**src/rtl/evolved_circuit_tester_if.sv**
```systemverilog
// Host/CUT bundle for the evolved-circuit tester.
// slave: tester side; master: host plus CUT side.
interface evolved_circuit_tester_if #(
    parameter int IN_WIDTH    = 2,
    parameter int NUM_VECTORS = 4
);
    localparam int CW = $clog2(NUM_VECTORS + 1);

    logic                            start;
    logic [NUM_VECTORS*IN_WIDTH-1:0] stim_table;
    logic [NUM_VECTORS-1:0]          exp_table;
    logic [IN_WIDTH-1:0]             cut_in;
    logic                            cut_out;
    logic                            busy;
    logic                            done;
    logic [NUM_VECTORS-1:0]          fail_mask;
    logic [CW-1:0]                   mismatch_count;
    logic [CW-1:0]                   unstable_count;

    modport slave (
        input  start, stim_table, exp_table, cut_out,
        output cut_in, busy, done, fail_mask,
        output mismatch_count, unstable_count
    );

    modport master (
        output start, stim_table, exp_table, cut_out,
        input  cut_in, busy, done, fail_mask,
        input  mismatch_count, unstable_count
    );
endinterface

```
**src/rtl/evolved_circuit_tester.sv**
```systemverilog
// Drives a captured vector table into an async CUT, samples its
// synchronized output and reports per-vector pass/fail and counts.
// Ports: clk, rst (sync, active high), bus (slave modport).
module evolved_circuit_tester #(
    parameter int IN_WIDTH      = 2,
    parameter int NUM_VECTORS   = 4,
    parameter int SETTLE_CYCLES = 4,
    parameter int SAMPLES       = 3
) (
    input logic                      clk,
    input logic                      rst,
    evolved_circuit_tester_if.slave  bus
);
    localparam int CW  = $clog2(NUM_VECTORS + 1);
    localparam int VW  = $clog2(NUM_VECTORS + 1);
    localparam int SCW = $clog2(SETTLE_CYCLES + 1);
    localparam int SPW = $clog2(SAMPLES + 1);
    localparam int TW  = NUM_VECTORS * IN_WIDTH;

    typedef enum logic [1:0] {
        S_IDLE,
        S_SETTLE,
        S_SAMPLE,
        S_FINISH
    } state_t;

    state_t                 state_q, state_d;
    logic [SCW-1:0]         set_cnt_q, set_cnt_d;
    logic [SPW-1:0]         samp_cnt_q, samp_cnt_d;
    logic [VW-1:0]          vidx_q, vidx_d;
    logic [TW-1:0]          stim_q, stim_d;
    logic [NUM_VECTORS-1:0] exp_q, exp_d;
    logic [IN_WIDTH-1:0]    cut_in_q, cut_in_d;
    logic                   busy_q, busy_d;
    logic                   done_q, done_d;
    logic [NUM_VECTORS-1:0] fail_q, fail_d;
    logic [CW-1:0]          mm_q, mm_d;
    logic [CW-1:0]          un_q, un_d;
    logic                   first_q, first_d;
    logic                   diff_q, diff_d;
    logic                   sync1_q, sync2_q;

    logic                   first_now;
    logic                   diff_now;
    logic                   exp_bit;
    logic [IN_WIDTH-1:0]    next_vec;
    logic [NUM_VECTORS-1:0] vbit;

    always_ff @(posedge clk) begin
        if (rst) begin
            state_q    <= S_IDLE;
            set_cnt_q  <= '0;
            samp_cnt_q <= '0;
            vidx_q     <= '0;
            stim_q     <= '0;
            exp_q      <= '0;
            cut_in_q   <= '0;
            busy_q     <= 1'b0;
            done_q     <= 1'b0;
            fail_q     <= '0;
            mm_q       <= '0;
            un_q       <= '0;
            first_q    <= 1'b0;
            diff_q     <= 1'b0;
            sync1_q    <= 1'b0;
            sync2_q    <= 1'b0;
        end else begin
            state_q    <= state_d;
            set_cnt_q  <= set_cnt_d;
            samp_cnt_q <= samp_cnt_d;
            vidx_q     <= vidx_d;
            stim_q     <= stim_d;
            exp_q      <= exp_d;
            cut_in_q   <= cut_in_d;
            busy_q     <= busy_d;
            done_q     <= done_d;
            fail_q     <= fail_d;
            mm_q       <= mm_d;
            un_q       <= un_d;
            first_q    <= first_d;
            diff_q     <= diff_d;
            sync1_q    <= bus.cut_out;
            sync2_q    <= sync1_q;
        end
    end

    always_comb begin
        state_d    = state_q;
        set_cnt_d  = set_cnt_q;
        samp_cnt_d = samp_cnt_q;
        vidx_d     = vidx_q;
        stim_d     = stim_q;
        exp_d      = exp_q;
        cut_in_d   = cut_in_q;
        busy_d     = busy_q;
        done_d     = 1'b0;
        fail_d     = fail_q;
        mm_d       = mm_q;
        un_d       = un_q;
        first_d    = first_q;
        diff_d     = diff_q;

        exp_bit  = 1'b0;
        next_vec = '0;
        vbit     = '0;
        for (int v = 0; v < NUM_VECTORS; v++) begin
            if (v == int'(vidx_q)) begin
                exp_bit = exp_q[v];
                vbit[v] = 1'b1;
            end
            if (v == int'(vidx_q) + 1)
                next_vec = stim_q[v*IN_WIDTH +: IN_WIDTH];
        end

        // First sample of a vector is the reference; later ones
        // only record whether they disagreed with it.
        first_now = (samp_cnt_q == '0) ? sync2_q : first_q;
        diff_now  = diff_q |
                    ((samp_cnt_q != '0) && (sync2_q != first_q));

        unique case (state_q)
            S_IDLE, S_FINISH: begin
                if (state_q == S_FINISH)
                    state_d = S_IDLE;
                if (bus.start) begin
                    stim_d    = bus.stim_table;
                    exp_d     = bus.exp_table;
                    cut_in_d  = bus.stim_table[IN_WIDTH-1:0];
                    busy_d    = 1'b1;
                    fail_d    = '0;
                    mm_d      = '0;
                    un_d      = '0;
                    vidx_d    = '0;
                    set_cnt_d = '0;
                    state_d   = S_SETTLE;
                end
            end
            S_SETTLE: begin
                if (set_cnt_q == SCW'(SETTLE_CYCLES - 1)) begin
                    set_cnt_d  = '0;
                    samp_cnt_d = '0;
                    diff_d     = 1'b0;
                    state_d    = S_SAMPLE;
                end else begin
                    set_cnt_d = set_cnt_q + SCW'(1);
                end
            end
            S_SAMPLE: begin
                first_d = first_now;
                diff_d  = diff_now;
                if (samp_cnt_q == SPW'(SAMPLES - 1)) begin
                    samp_cnt_d = '0;
                    diff_d     = 1'b0;
                    if (diff_now) begin
                        un_d   = un_q + CW'(1);
                        fail_d = fail_q | vbit;
                    end else if (first_now != exp_bit) begin
                        mm_d   = mm_q + CW'(1);
                        fail_d = fail_q | vbit;
                    end
                    if (vidx_q == VW'(NUM_VECTORS - 1)) begin
                        cut_in_d = '0;
                        busy_d   = 1'b0;
                        done_d   = 1'b1;
                        state_d  = S_FINISH;
                    end else begin
                        vidx_d   = vidx_q + VW'(1);
                        cut_in_d = next_vec;
                        state_d  = S_SETTLE;
                    end
                end else begin
                    samp_cnt_d = samp_cnt_q + SPW'(1);
                end
            end
            default: state_d = S_IDLE;
        endcase
    end

    assign bus.cut_in         = cut_in_q;
    assign bus.busy           = busy_q;
    assign bus.done           = done_q;
    assign bus.fail_mask      = fail_q;
    assign bus.mismatch_count = mm_q;
    assign bus.unstable_count = un_q;
endmodule

```
**src/flat_wrapper.sv**
```systemverilog
// flat-port wrapper written by rule: the top's interface ports become plain ports
module evolved_circuit_tester_flat 
#(
    parameter int IN_WIDTH      = 2,
    parameter int NUM_VECTORS   = 4,
    parameter int SETTLE_CYCLES = 4,
    parameter int SAMPLES       = 3
)
  (clk, rst, bus_start, bus_stim_table, bus_exp_table, bus_cut_out, bus_cut_in, bus_busy, bus_done, bus_fail_mask, bus_mismatch_count, bus_unstable_count);
  evolved_circuit_tester_if #(.IN_WIDTH(IN_WIDTH), .NUM_VECTORS(NUM_VECTORS)) bus_i ();
  input logic clk;
  input logic rst;
  input wire logic [$bits(bus_i.start)-1:0] bus_start;
  input wire logic [$bits(bus_i.stim_table)-1:0] bus_stim_table;
  input wire logic [$bits(bus_i.exp_table)-1:0] bus_exp_table;
  input wire logic [$bits(bus_i.cut_out)-1:0] bus_cut_out;
  output wire logic [$bits(bus_i.cut_in)-1:0] bus_cut_in;
  output wire logic [$bits(bus_i.busy)-1:0] bus_busy;
  output wire logic [$bits(bus_i.done)-1:0] bus_done;
  output wire logic [$bits(bus_i.fail_mask)-1:0] bus_fail_mask;
  output wire logic [$bits(bus_i.mismatch_count)-1:0] bus_mismatch_count;
  output wire logic [$bits(bus_i.unstable_count)-1:0] bus_unstable_count;
  assign bus_i.start = bus_start;
  assign bus_i.stim_table = bus_stim_table;
  assign bus_i.exp_table = bus_exp_table;
  assign bus_i.cut_out = bus_cut_out;
  assign bus_cut_in = bus_i.cut_in;
  assign bus_busy = bus_i.busy;
  assign bus_done = bus_i.done;
  assign bus_fail_mask = bus_i.fail_mask;
  assign bus_mismatch_count = bus_i.mismatch_count;
  assign bus_unstable_count = bus_i.unstable_count;
  evolved_circuit_tester #(.IN_WIDTH(IN_WIDTH), .NUM_VECTORS(NUM_VECTORS), .SETTLE_CYCLES(SETTLE_CYCLES), .SAMPLES(SAMPLES)) u_core (.clk(clk), .rst(rst), .bus(bus_i));
endmodule
```
**config.mk**
```make
export PLATFORM = ihp-sg13g2
export DESIGN_NAME = evolved_circuit_tester_flat
export DESIGN_NICKNAME = d
export VERILOG_FILES = /design/src/rtl/evolved_circuit_tester_if.sv /design/src/rtl/evolved_circuit_tester.sv /design/src/flat_wrapper.sv
export SDC_FILE = /design/constraint.sdc
export NUM_CORES = 1
export LEC_CHECK = 0
export ABC_CLOCK_PERIOD_IN_PS = 1370
export BUFFER_PORTS_ARGS = -buffer_cell sg13g2_buf_2
export CAP_MARGIN = 20
export CORE_MARGIN = 17
export CORE_UTILIZATION = 25
export DETAILED_ROUTE_END_ITERATION = 10
export GPL_TIMING_DRIVEN = 0
export SKIP_CTS_REPAIR_TIMING = 1
export SLEW_MARGIN = 20
export SYNTH_ARGS = -nofsm -noshare
export SYNTH_HDL_FRONTEND = slang
export SYNTH_SLANG_ARGS = --single-unit
export TNS_END_PERCENT = 50
```
**constraint.sdc**
```tcl
create_clock -name clk -period 1.37 [get_ports clk]
set_input_delay 0.3425 -clock clk [delete_from_list [all_inputs] [get_ports clk]]
set_output_delay 0.3425 -clock clk [all_outputs]
set_load 0.005 [all_outputs]
```
==> key figures, run 1 <==
Timing
  – Max-fanout violation count: 0
  – Maximum clock frequency: 0.7730 GHz
  – Shortest period the worst path allows: 1294 ps
  – Period utilization: 0.9443
  – Endpoints failing setup: 0
  – Measured slew at the worst slew-check pin: 258.7 ps
  – Final setup skew: 5.713 ps
  – Number of failing hold endpoints at the final stage: 0
  – Relative slew slack: 0.8968
  – Setup repair after global routing missed its margin: true
  – Final Max Slew Viols: 0

Placement
  – Placed cell count: 297
  – Port-buffer cells: 28
  – Placed cell areas: 0.004169 mm2
  – Detailed Place HPWL: 5304 um
  – Gpl congestion: 0.4639

Min path
  – Kind of path behind the tightest hold check: register to register

Power
  – Power spent charging and discharging nets: 0.3484 mW
  – Areal power density over the cells: 497.1 mW/mm2
  – Power share of the sequential group: 0.705
  – Total internal power: 1.841 mW
  – Switching fraction of total power: 0.1591
  – Worst IR Drop VDD: 4260 uV
  – Comb pwr share: 0.063
  – Clock network power share: 0.232
  – Static leakage: 605.9 nW

Final layout
  – Area growth, synth to finish: 23.50%
  – Number of nets in the final layout: 335
  – Number of antenna repair diodes: 0
  – Cell area after layout: 0.004405 mm2
  – Ratio of cells with drive above 1 in the final layout: 0.1505
  – Non-filler instance count after layout: 319

Logic synthesis
  – Post-synth design cell area: 0.003567 mm2
  – #FFs+latches synth: 38
  – Post-synth top area cell: dfrbpq_1
  – Synthesized area per cell: 16.14 um2
  – Synth Warn #: 1
  – Library cells used by synthesis: 30
  – Area share of the largest cell type after synthesis: 0.5219
  – Area contributors post-synth: dfrbpq_1 (52%), a21oi_1 (6.6%), nand2_1 (6.1%)
  – Prevailing post-synth register cell: dfrbpq_1
  – Post-Synthesis Cells: 221
  – Sequential cell area fraction in the yosys report: 0.5219

Routing
  – Highest layer used for signal routing: Metal4
  – Initial DRC Count: 63
  – First-pass DRT Iterations: 4
  – Remaining design rule violation count: 0
  – Detailed-route via count: 1746
  – Metal3 Wirelength: 3022 um
  – Antenna-violating nets left: 0
  – Post-Route WL: 6919 um
  – Wire length per cell: 21.69 um
  – DR WL Metal4: 120 um
  – Vias per cell: 5.473
  – Wire length on Metal2: 3776 um

Die
  – Core area: 0.01395 mm2
  – Number of top-level pins: 30
  – Tapcells inserted: 0
  – Die Span X: 153.5 um
  – Die area: 0.02355 mm2
  – Initial cell density of the core: 0.2557
  – Number of rows created at floorplan: 31
  – Floorplan die height: 153.5 um

Critical path
  – Cell class contributing the biggest share of worst-path delay: simple AND/OR/NAND/NOR gates
  – Critical path's most frequent cell: buf_4
  – Critical path required time: 1480 ps
  – Crit Path Category: register to register
  – Worst endpoint data arrival time: 1400 ps
  – Worst-path fanout max: 8
  – Endpoint type of the worst setup path: register
  – Cell chain of the critical path: buf_16 -> buf_2 -> nor2b_2 -> a221oi_1 -> buf_4 -> buf_4 -> nand3b_1 -> or4_1 -> a21oi_1
  – Maximum cell stage delay along the critical path: 200 ps
  – Kind of start point of the critical path: register
  – Cell with the largest stage delay on the worst path: dfrbpq_2
  – Critical path buffer and inverter count: 4

Global route
  – Total gr overflow: 0
  – Maximum number of pins on one net before global-route repair: 9
  – Global-route total usage across every layer: 0.04152
  – Initial antenna violation count: 0
  – Global-route wire length before repair: 10910 um
  – Via count of the first global-routing pass: 1795

Clocking
  – Source-to-sink clock delay at the later pin of the worst-skew pair: 230 ps
  – Clock tree from TritonCTS: done
  – Clock slew at the register clock pins of the worst setup and hold paths: 40 ps
  – Longest Clk Path Bufs: 2
  – Number of CTS-inserted buffers: 9
  – Clock root cell: buf_4
  – Number of H-tree levels: 3
  – CTS Sinks: 38

Status
  – Result of the run: complete, no violations

Job
  – Count of maximum capacitance violations: 0
-- routing by layer --
metal   GRT usage  vias to the layer above
Metal5          0                        -
Metal4          0                        0
Metal3    0.06712                       26
Metal2     0.1031                      772
Metal1          -                      948
-- final timing paths --
path,start,endpoint,slack [ps],depth (start not counted)
hold / removal,u_core.sync1_q$_SDFF_PP0_,u_core.sync2_q$_SDFF_PP0_,260,1
setup / recovery,u_core.state_q[0]$_SDFFE_PP0P_,u_core.bus.mismatch_count[1]$_SDFFE_PP0P_,80,9
setup reg to reg,u_core.state_q[0]$_SDFFE_PP0P_,u_core.bus.mismatch_count[1]$_SDFFE_PP0P_,80,9
hold reg to reg,u_core.sync1_q$_SDFF_PP0_,u_core.sync2_q$_SDFF_PP0_,260,1
-- kinds of logic (layout without fill, tap and decap cells) --
| family | after synthesis | count (layout) | share of synthesized area |
|---|---|---|---|
| other cells | 1 | 38 | 0.002035 |
| simple gates | 107 | 107 | 0.2630 |
| buf+inv | 19 | 80 | 0.04731 |
| flops | 38 | 38 | 0.5219 |
| compound gates | 48 | 48 | 0.1302 |
| xor+xnor | 5 | 5 | 0.02035 |
| mux | 3 | 3 | 0.01526 |
-- through the flow --
step / total power, mW / worst slack [ps] / util / hold WS [ps] / TNS [ps]
6_report: 2.190 / 76.27 / 0.3158 / 260.1 / 0
3_5_place_dp: 1.693 / -120.8 / 0.2989 / 249.5 / -671.9
2_1_floorplan: 1.644 / 275.4 / - / 246.4 / 0
4_1_cts: 2.200 / -153.0 / 0.3091 / 257.1 / -888.3
5_1_grt: 2.266 / -13.75 / 0.3158 / 242.6 / -13.75
3_3_place_gp: 1.685 / 85.62 / 0.2932 / 248.7 / 0
-- synthesized netlist by cell type (3+ instances only) --
library cell,number
mux2_1,3
a22oi_1,3
nor2_1,16
nand2_1,30
inv_1,8
nor2b_1,10
a221oi_1,3
nor4_1,3
nand2b_1,6
o21ai_1,14
buf_1,9
xor2_1,4
nand3_1,10
or2_1,3
nor3_1,14
nand3b_1,5
dfrbpq_1,38
a21oi_1,26
-- layout make-up --
type                       count  area [um2]
buffer                        11       125.2
clock buffer                   9       130.6
clock inverter                 2       10.89
fill                         954        9544
inverter                       8       43.55
multi-input combinational    163        1530
sequential                    38        1863
tie                           38       275.8
timing repair buffer          50       426.4
-- state kept, by name, summed over array words and instances, names as in the netlist, 2 cells and up --
signal	cells
u_core.bus.fail_mask	4
u_core.set_cnt_q	3
u_core.stim_q	6
u_core.exp_q	4
u_core.samp_cnt_q	2
u_core.state_q	2
u_core.bus.mismatch_count	3
u_core.bus.unstable_count	3
u_core.bus.cut_in	2
u_core.vidx_q	3
-- power by group through the flow --
stage | registers, mW | clock network (mW) | logic [mW]
3_3_place_gp | 1.56 | 0 | 0.124
4_1_cts | 1.54 | 0.525 | 0.132
5_1_grt | 1.54 | 0.567 | 0.155
3_5_place_dp | 1.56 | 0 | 0.131
2_1_floorplan | 1.56 | 0 | 0.0846
6_report | 1.54 | 0.508 | 0.138
-- cell usage in the layout, fill, tap and decap left out, drive strengths merged --
cell | netlist | routed
buf | 11 | 70
tiehi | 1 | 38
dfrbpq | 38 | 38
nand2 | 30 | 30
a21oi | 26 | 26
nor2 | 17 | 17
nor3 | 14 | 14
o21ai | 14 | 14
nor2b | 11 | 11
inv | 8 | 10
nand3 | 10 | 10
nand2b | 7 | 7
nand3b | 5 | 5
xor2 | 4 | 4
or2 | 3 | 3
mux2 | 3 | 3
a22oi | 3 | 3
a221oi | 3 | 3
nor4 | 3 | 3
a21o | 2 | 2
nand4 | 2 | 2
and2 | 2 | 2
and3 | 2 | 2
xnor2 | 1 | 1
or4 | 1 | 1
Power figures use the tool's default switching activity.
==> run 2, diff against run 1 <==
HOLD_SLACK_MARGIN = 0.12   (was not set)
RECOVER_POWER = 100   (was not set)
REMOVE_ABC_BUFFERS = 1   (was not set)
==> run 2 against run 1 <==
Sequential power about the same. Via count decreased by 3.0%. Power decreased by 1.0%. Utilization decreased by 0.44 points. Critical path type unchanged. Clock skew about the same. Critical endpoint unchanged. Clock power decreased by 2%. Worst hold slack got worse by 1.2 ps. Maximum frequency decreased by 2.2%. Non-clock buffer count unchanged. Global-route usage decreased by 0.067 points. Cell count unchanged. Cell area decreased by 1.4%.
==> key figures, run 2 (same netlist as run 1, synthesis figures left out) <==
Timing
  – Setup repair after global routing missed its margin: true
  – Period utilization: 0.9653 (+0.02102)
  – Relative slew slack: 0.8936 (-0.003197)
  – Endpoints failing setup: 0 (unchanged)
  – Measured slew at the worst slew-check pin: 266.8 ps (+8.016 ps)
  – Final setup TNS: 0 ps (unchanged)
  – Maximum clock frequency: 0.7561 GHz (-2.2%)
  – Final setup slack of the worst path: 47.47 ps (-28.80 ps)
  – Final setup skew: 5.530 ps (-0.1824 ps)
  – Number of failing hold endpoints at the final stage: 0 (unchanged)
  – Shortest period the worst path allows: 1323 ps (+28.80 ps)
  – Final Max Slew Viols: 0 (unchanged)
  – Max-fanout violation count: 0 (unchanged)

Critical path
  – Worst endpoint data arrival time: 1420 ps (+20 ps)
  – Worst-path fanout max: 8 (unchanged)
  – Endpoint type of the worst setup path: register
  – Critical path required time: 1470 ps (about the same)
  – Crit Path Category: register to register
  – Cell chain of the critical path: nand2b_2 -> buf_1 -> buf_2 -> nand3_1 -> buf_4 -> buf_2 -> and2_1 -> o21ai_1 -> a21oi_1
  – Critical path's most frequent cell: buf_2
  – Number of cells on the worst reg-to-reg path: 9 (unchanged)
  – Cell with the largest stage delay on the worst path: dfrbpq_1
  – Maximum cell stage delay along the critical path: 260 ps (+60 ps)
  – Kind of start point of the critical path: register

Routing
  – Detailed-route via count: 1694 (-3.0%)
  – Wire length per cell: 20.77 um (-4.2%)
  – Vias per cell: 5.310 (-3.0%)
  – Antenna-violating nets left: 0 (unchanged)
  – First-pass DRT Iterations: 4 (unchanged)
  – Remaining design rule violation count: 0 (unchanged)
  – Post-Route WL: 6626 um (-4.2%)
  – Initial DRC Count: 62 (-1.6%)

Power
  – Final Total Pwr: 2.168 mW (-1.0%)
  – Static leakage: 606.9 nW (+0.16%)
  – Areal power density over the cells: 499.0 mW/mm2 (+0.39%)
  – Worst IR Drop VDD: 12690 uV (+200%)

Global route
  – Via count of the first global-routing pass: 1715 (-4.5%)
  – Global-route total usage across every layer: 0.04085 (-0.0006737)
  – Initial antenna violation count: 0 (unchanged)
  – Global-route wire length before repair: 10710 um (-1.9%)
  – Total gr overflow: 0 (unchanged)
  – Maximum number of pins on one net before global-route repair: 9 (unchanged)

Clocking
  – Clock root cell: buf_4
  – Clock tree from TritonCTS: done
  – Clock slew at the register clock pins of the worst setup and hold paths: 40 ps (about the same)
  – Longest Clk Path Bufs: 2 (unchanged)
  – CTS Sinks: 38 (unchanged)
  – Number of CTS-inserted buffers: 9 (unchanged)
  – Number of H-tree levels: 3 (unchanged)
  – Source-to-sink clock delay at the later pin of the worst-skew pair: 230 ps (about the same)

Placement
  – Detailed Place HPWL: 5061 um (-4.6%)
  – Gpl congestion: 0.4771 (+2.8%)
  – Placed cell areas: 0.004104 mm2 (-1.6%)
  – Setup WS pre-CTS: -181.7 ps (-60.94 ps)
  – Port-buffer cells: 29 (+3.6%)

Die
  – Tapcells inserted: 0 (unchanged)
  – Number of top-level pins: 30 (unchanged)
  – Initial cell density of the core: 0.2557 (unchanged)
  – Number of rows created at floorplan: 31 (unchanged)
  – Die area: 0.02355 mm2 (unchanged)
  – Core area: 0.01395 mm2 (unchanged)
  – Floorplan die height: 153.5 um (unchanged)
  – Die Span X: 153.5 um (unchanged)

Min path
  – Count of cells along the worst hold path: 1 (unchanged)
  – Kind of path behind the tightest hold check: register to register

Final layout
  – Area growth, synth to finish: 21.77%
  – Area taken by multi-input logic gates: 0.001535 mm2 (+0.36%)
  – Sequential standard cell area: 0.001862 mm2 (about the same)
  – Number of antenna repair diodes: 0 (unchanged)
  – Top register by number of flip-flops: u_core.stim_q
  – Commonest non-fill, non-tap cells in the layout: buf_1 (40), dfrbpq_1 (38), tiehi (38)
  – Ratio of cells with drive above 1 in the final layout: 0.1066 (-0.04389)
  – Cell area after layout: 0.004344 mm2 (-1.4%)
  – Number of nets in the final layout: 335 (unchanged)
  – Most frequent standard cell in the layout excluding fill and tap cells: buf_1
  – Flip-flop count of the largest register after layout: 6 (unchanged)
  – Fillers: 955 (+0.10%)
  – Final core utilization: 0.3114 (-0.004423)

Status
  – Result of the run: complete, no violations

Job
  – Count of maximum capacitance violations: 0 (unchanged)
==> run 2: layout make-up <==
| class | instances | area share |
|---|---|---|
| flip-flops and latches | 38 | 0.4286 |
| clock inverters | 2 | 0.002506 |
| multi-input cells | 163 | 0.3534 |
| tie cells | 38 | 0.06349 |
| clock buffers | 9 | 0.03008 |
| inverters | 8 | 0.01003 |
| repair buffers | 61 | 0.1119 |
==> run 2: worst max-delay path, delay by kind of cell, from the launching register on <==
family,cells,cell delay (ps)
compound gates,2,120
buf+inv,4,540
flops,1,260
simple gates,3,270
==> run 2: power breakdown <==
part	internal (mW)	switching, mW
clock	0.245	0.250
sequential	1.53	0.00947
combinational	0.0538	0.0751
==> run 2: metal layers <==
| metal | GRT usage | vias to the layer above | wire [um] |
|---|---|---|---|
| Metal3 | 0.06889 | 23 | 3118 |
| Metal1 | - | 946 | - |
| Metal5 | 0 | - | 0 |
| Metal2 | 0.09767 | 725 | 3366 |
| Metal4 | 0 | 0 | 141 |
==> run 2: metrics by stage <==
step / hold WS, ps / instances
floorplan: 243.2 / 247
global placement: 249.0 / 276
detailed placement: 248.9 / 294
CTS: 247.2 / 305
global route: 231.2 / 319
finish: 258.8 / 319
==> run 2: worst paths after layout <==
| path | startpoint | endpoint | slack, ps |
|---|---|---|---|
| setup / recovery | u_core.state_q[1]$_SDFFE_PP0P_ | u_core.bus.mismatch_count[1]$_SDFFE_PP0P_ | 50 |
| hold / removal | u_core.sync1_q$_SDFF_PP0_ | u_core.sync2_q$_SDFF_PP0_ | 260 |
| setup reg to reg | u_core.state_q[1]$_SDFFE_PP0P_ | u_core.bus.mismatch_count[1]$_SDFFE_PP0P_ | 50 |
| hold reg to reg | u_core.sync1_q$_SDFF_PP0_ | u_core.sync2_q$_SDFF_PP0_ | 260 |
==> run 3, diff against run 2 <==
PLACE_DENSITY = 0.51   (was not set)
==> run 3 against run 2 <==
Routed wire length up 2.2%. Non-clock buffer count down 6. Maximum frequency up 3.4%. Critical endpoint unchanged. Largest power group unchanged.
==> key figures, run 3 (same netlist as run 1, synthesis figures left out) <==
Status
  – Result of the run: complete, no violations

Power
  – Switching fraction of total power: 0.1573 (+0.002793)
  – Static leakage: 607.2 nW (about the same)
  – Final Total Pwr: 2.173 mW (+0.25%)
  – Power share of the sequential group: 0.710 (-0.002)
  – Clock network power share: 0.232 (+0.003)
  – Total internal power: 1.830 mW (about the same)
  – Areal power density over the cells: 505.3 mW/mm2 (+1.3%)
  – Power spent charging and discharging nets: 0.3419 mW (+2.1%)
  – Comb pwr share: 0.058 (about the same)
  – Worst IR Drop VDD: 5060 uV (-60%)

Critical path
  – Critical path required time: 1470 ps (about the same)
  – Worst flop-to-flop path endpoint: u_core.bus.mismatch_count[1]$_SDFFE_PP0P_
  – Flop2flop setup slack: 90 ps (+40 ps)
  – Crit Path Category: register to register
  – Kind of start point of the critical path: register
  – Number of cells on the worst reg-to-reg path: 6 (-3)
  – Worst endpoint data arrival time: 1380 ps (-40 ps)
  – Maximum cell stage delay along the critical path: 230 ps (-30 ps)
  – Cell chain of the critical path: nor2b_1 -> a221oi_1 -> buf_2 -> nand3b_1 -> or4_1 -> a21oi_1
  – Critical path buffer and inverter count: 1 (-3)
  – Worst-path fanout max: 8 (unchanged)
  – Reg-to-reg startpoint: u_core.samp_cnt_q[1]$_SDFFE_PP0P_
  – Cell class contributing the biggest share of worst-path delay: simple AND/OR/NAND/NOR gates
  – Endpoint type of the worst setup path: register
  – Cell with the largest stage delay on the worst path: dfrbpq_1

Job
  – Count of maximum capacitance violations: 0 (unchanged)

Global route
  – Metal2 Resource Use GR: 0.09748 (-0.0001938)
  – Global-route wire length before repair: 10670 um (-0.34%)
  – Global routing usage on Metal4: 0 (unchanged)
  – Most Used Layer, Global Route: Metal2
  – Maximum number of pins on one net before global-route repair: 9 (unchanged)
  – Global-route total usage across every layer: 0.04135 (+0.0005053)
  – Via count of the first global-routing pass: 1650 (-3.8%)
  – Total gr overflow: 0 (unchanged)
  – GR Metal3 Demand/Resource: 0.07082 (+0.001922)
  – Initial antenna violation count: 0 (unchanged)

Placement
  – Gpl congestion: 0.4609 (-3.4%)
  – Placed cell count: 294 (unchanged)
  – Detailed Place HPWL: 5186 um (+2.5%)
  – Port-buffer cells: 29 (unchanged)
  – Placed cell areas: 0.004104 mm2 (unchanged)
  – Setup WS pre-CTS: -205.1 ps (-23.38 ps)

Timing
  – Maximum clock frequency: 0.7816 GHz (+3.4%)
  – Measured slew at the worst slew-check pin: 309.2 ps (+42.41 ps)
  – Final setup skew: 7.435 ps (+1.904 ps)
  – Final Max Slew Viols: 0 (unchanged)
  – Period utilization: 0.9338 (-0.03152)
  – Final setup slack of the worst path: 90.65 ps (+43.18 ps)
  – Shortest period the worst path allows: 1279 ps (-43.18 ps)
  – Max-fanout violation count: 0 (unchanged)
  – Number of failing hold endpoints at the final stage: 0 (unchanged)
  – Setup repair after global routing missed its margin: false
  – Hold slack final: 258.2 ps (-0.6760 ps)
  – Relative slew slack: 0.8767 (-0.01691)
  – Endpoints failing setup: 0 (unchanged)
  – Final setup TNS: 0 ps (unchanged)

Final layout
  – Most frequent standard cell in the layout excluding fill and tap cells: tiehi
  – Commonest non-fill, non-tap cells in the layout: tiehi (38), dfrbpq_1 (37), buf_1 (33)
  – Number of antenna repair diodes: 0 (unchanged)
  – Ratio of cells with drive above 1 in the final layout: 0.1118 (+0.005238)
  – Flip-flop count of the largest register after layout: 6 (unchanged)
  – Cell area after layout: 0.004300 mm2 (-1.0%)
  – Top register by number of flip-flops: u_core.stim_q
  – Area growth, synth to finish: 20.55%
  – Number of nets in the final layout: 329 (-1.8%)
  – Non-filler instance count after layout: 313 (-1.9%)
  – Final core utilization: 0.3083 (-0.003121)

Die
  – Die area: 0.02355 mm2 (unchanged)
  – Initial cell density of the core: 0.2557 (unchanged)
  – Core area: 0.01395 mm2 (unchanged)
  – Floorplan die height: 153.5 um (unchanged)
  – Number of top-level pins: 30 (unchanged)
  – Number of rows created at floorplan: 31 (unchanged)
  – Tapcells inserted: 0 (unchanged)
  – Die Span X: 153.5 um (unchanged)

Clocking
  – Clock root cell: buf_4
  – CTS Sinks: 38 (unchanged)
  – Longest Clk Path Bufs: 2 (unchanged)
  – Clock tree from TritonCTS: done
  – Source-to-sink clock delay at the later pin of the worst-skew pair: 230 ps (about the same)
  – Number of CTS-inserted buffers: 9 (unchanged)
  – Number of H-tree levels: 3 (unchanged)
  – Clock slew at the register clock pins of the worst setup and hold paths: 40 ps (about the same)

Min path
  – Count of cells along the worst hold path: 1 (unchanged)
  – Startpoint of the most critical hold path: u_core.sync1_q$_SDFF_PP0_
  – Kind of path behind the tightest hold check: register to register
  – Sink of the worst hold path: u_core.sync2_q$_SDFF_PP0_

Routing
  – DR WL Metal4: 55 um (-61%)
  – Vias per cell: 5.361 (+0.95%)
  – Post-Route WL: 6769 um (+2.2%)
  – Detailed-route via count: 1678 (-0.94%)
  – Metal3 Wirelength: 3149 um (+0.99%)
  – Wire length per cell: 21.63 um (+4.1%)
  – Antenna-violating nets left: 0 (unchanged)
  – Remaining design rule violation count: 0 (unchanged)
  – Initial DRC Count: 81 (+31%)
  – Wire length on Metal2: 3564 um (+5.9%)
  – First-pass DRT Iterations: 4 (unchanged)
[run 3: changes by cell type in the layout (fill, tap and decap cells not counted), sizes merged]
cell  previous run  this run
buf             70        64
[run 3: power groups by stage]
stage | Sequential, mW | Combinational (mW) | Clock [mW]
floorplan | 1.56 | 0.0638 | 0
CTS | 1.54 | 0.123 | 0.528
global route | 1.54 | 0.144 | 0.579
finish | 1.54 | 0.127 | 0.503
detailed placement | 1.56 | 0.123 | 0
global placement | 1.56 | 0.110 | 0
[run 3: worst max path at each step]
| stage | from | endpoint | slack, ps | cells after the start |
|---|---|---|---|---|
| 2_1_floorplan | bus_start | u_core.bus.mismatch_count[1]$_SDFFE_PP0P_ | 210 | 5 |
| 3_3_place_gp | u_core.state_q[0]$_SDFFE_PP0P_ | u_core.bus.fail_mask[3]$_SDFFE_PP0P_ | -210 | 4 |
| 3_5_place_dp | u_core.state_q[1]$_SDFFE_PP0P_ | u_core.bus.mismatch_count[1]$_SDFFE_PP0P_ | -210 | 9 |
| 4_1_cts | u_core.state_q[1]$_SDFFE_PP0P_ | u_core.bus.mismatch_count[1]$_SDFFE_PP0P_ | -230 | 9 |
| 5_1_grt | u_core.vidx_q[1]$_SDFFE_PP0P_ | u_core.bus.fail_mask[0]$_SDFFE_PP0P_ | 8 | 6 |
| 6_report | u_core.samp_cnt_q[1]$_SDFFE_PP0P_ | u_core.bus.mismatch_count[1]$_SDFFE_PP0P_ | 90 | 6 |
[run 3: cell type report]
cell class / instances / area [um2]
inverter: 8 / 43.55
clock buffer: 9 / 130.6
fill: 970 / 9649
sequential: 38 / 1863
multi-input combinational: 163 / 1526
clock inverter: 2 / 10.89
timing repair buffer: 55 / 450.0
tie: 38 / 275.8
[run 3: layer usage]
metal,share of wire,vias up
Metal1,-,936
Metal5,0,-
Metal3,0.47,14
Metal4,0.0081,0
Metal2,0.53,728
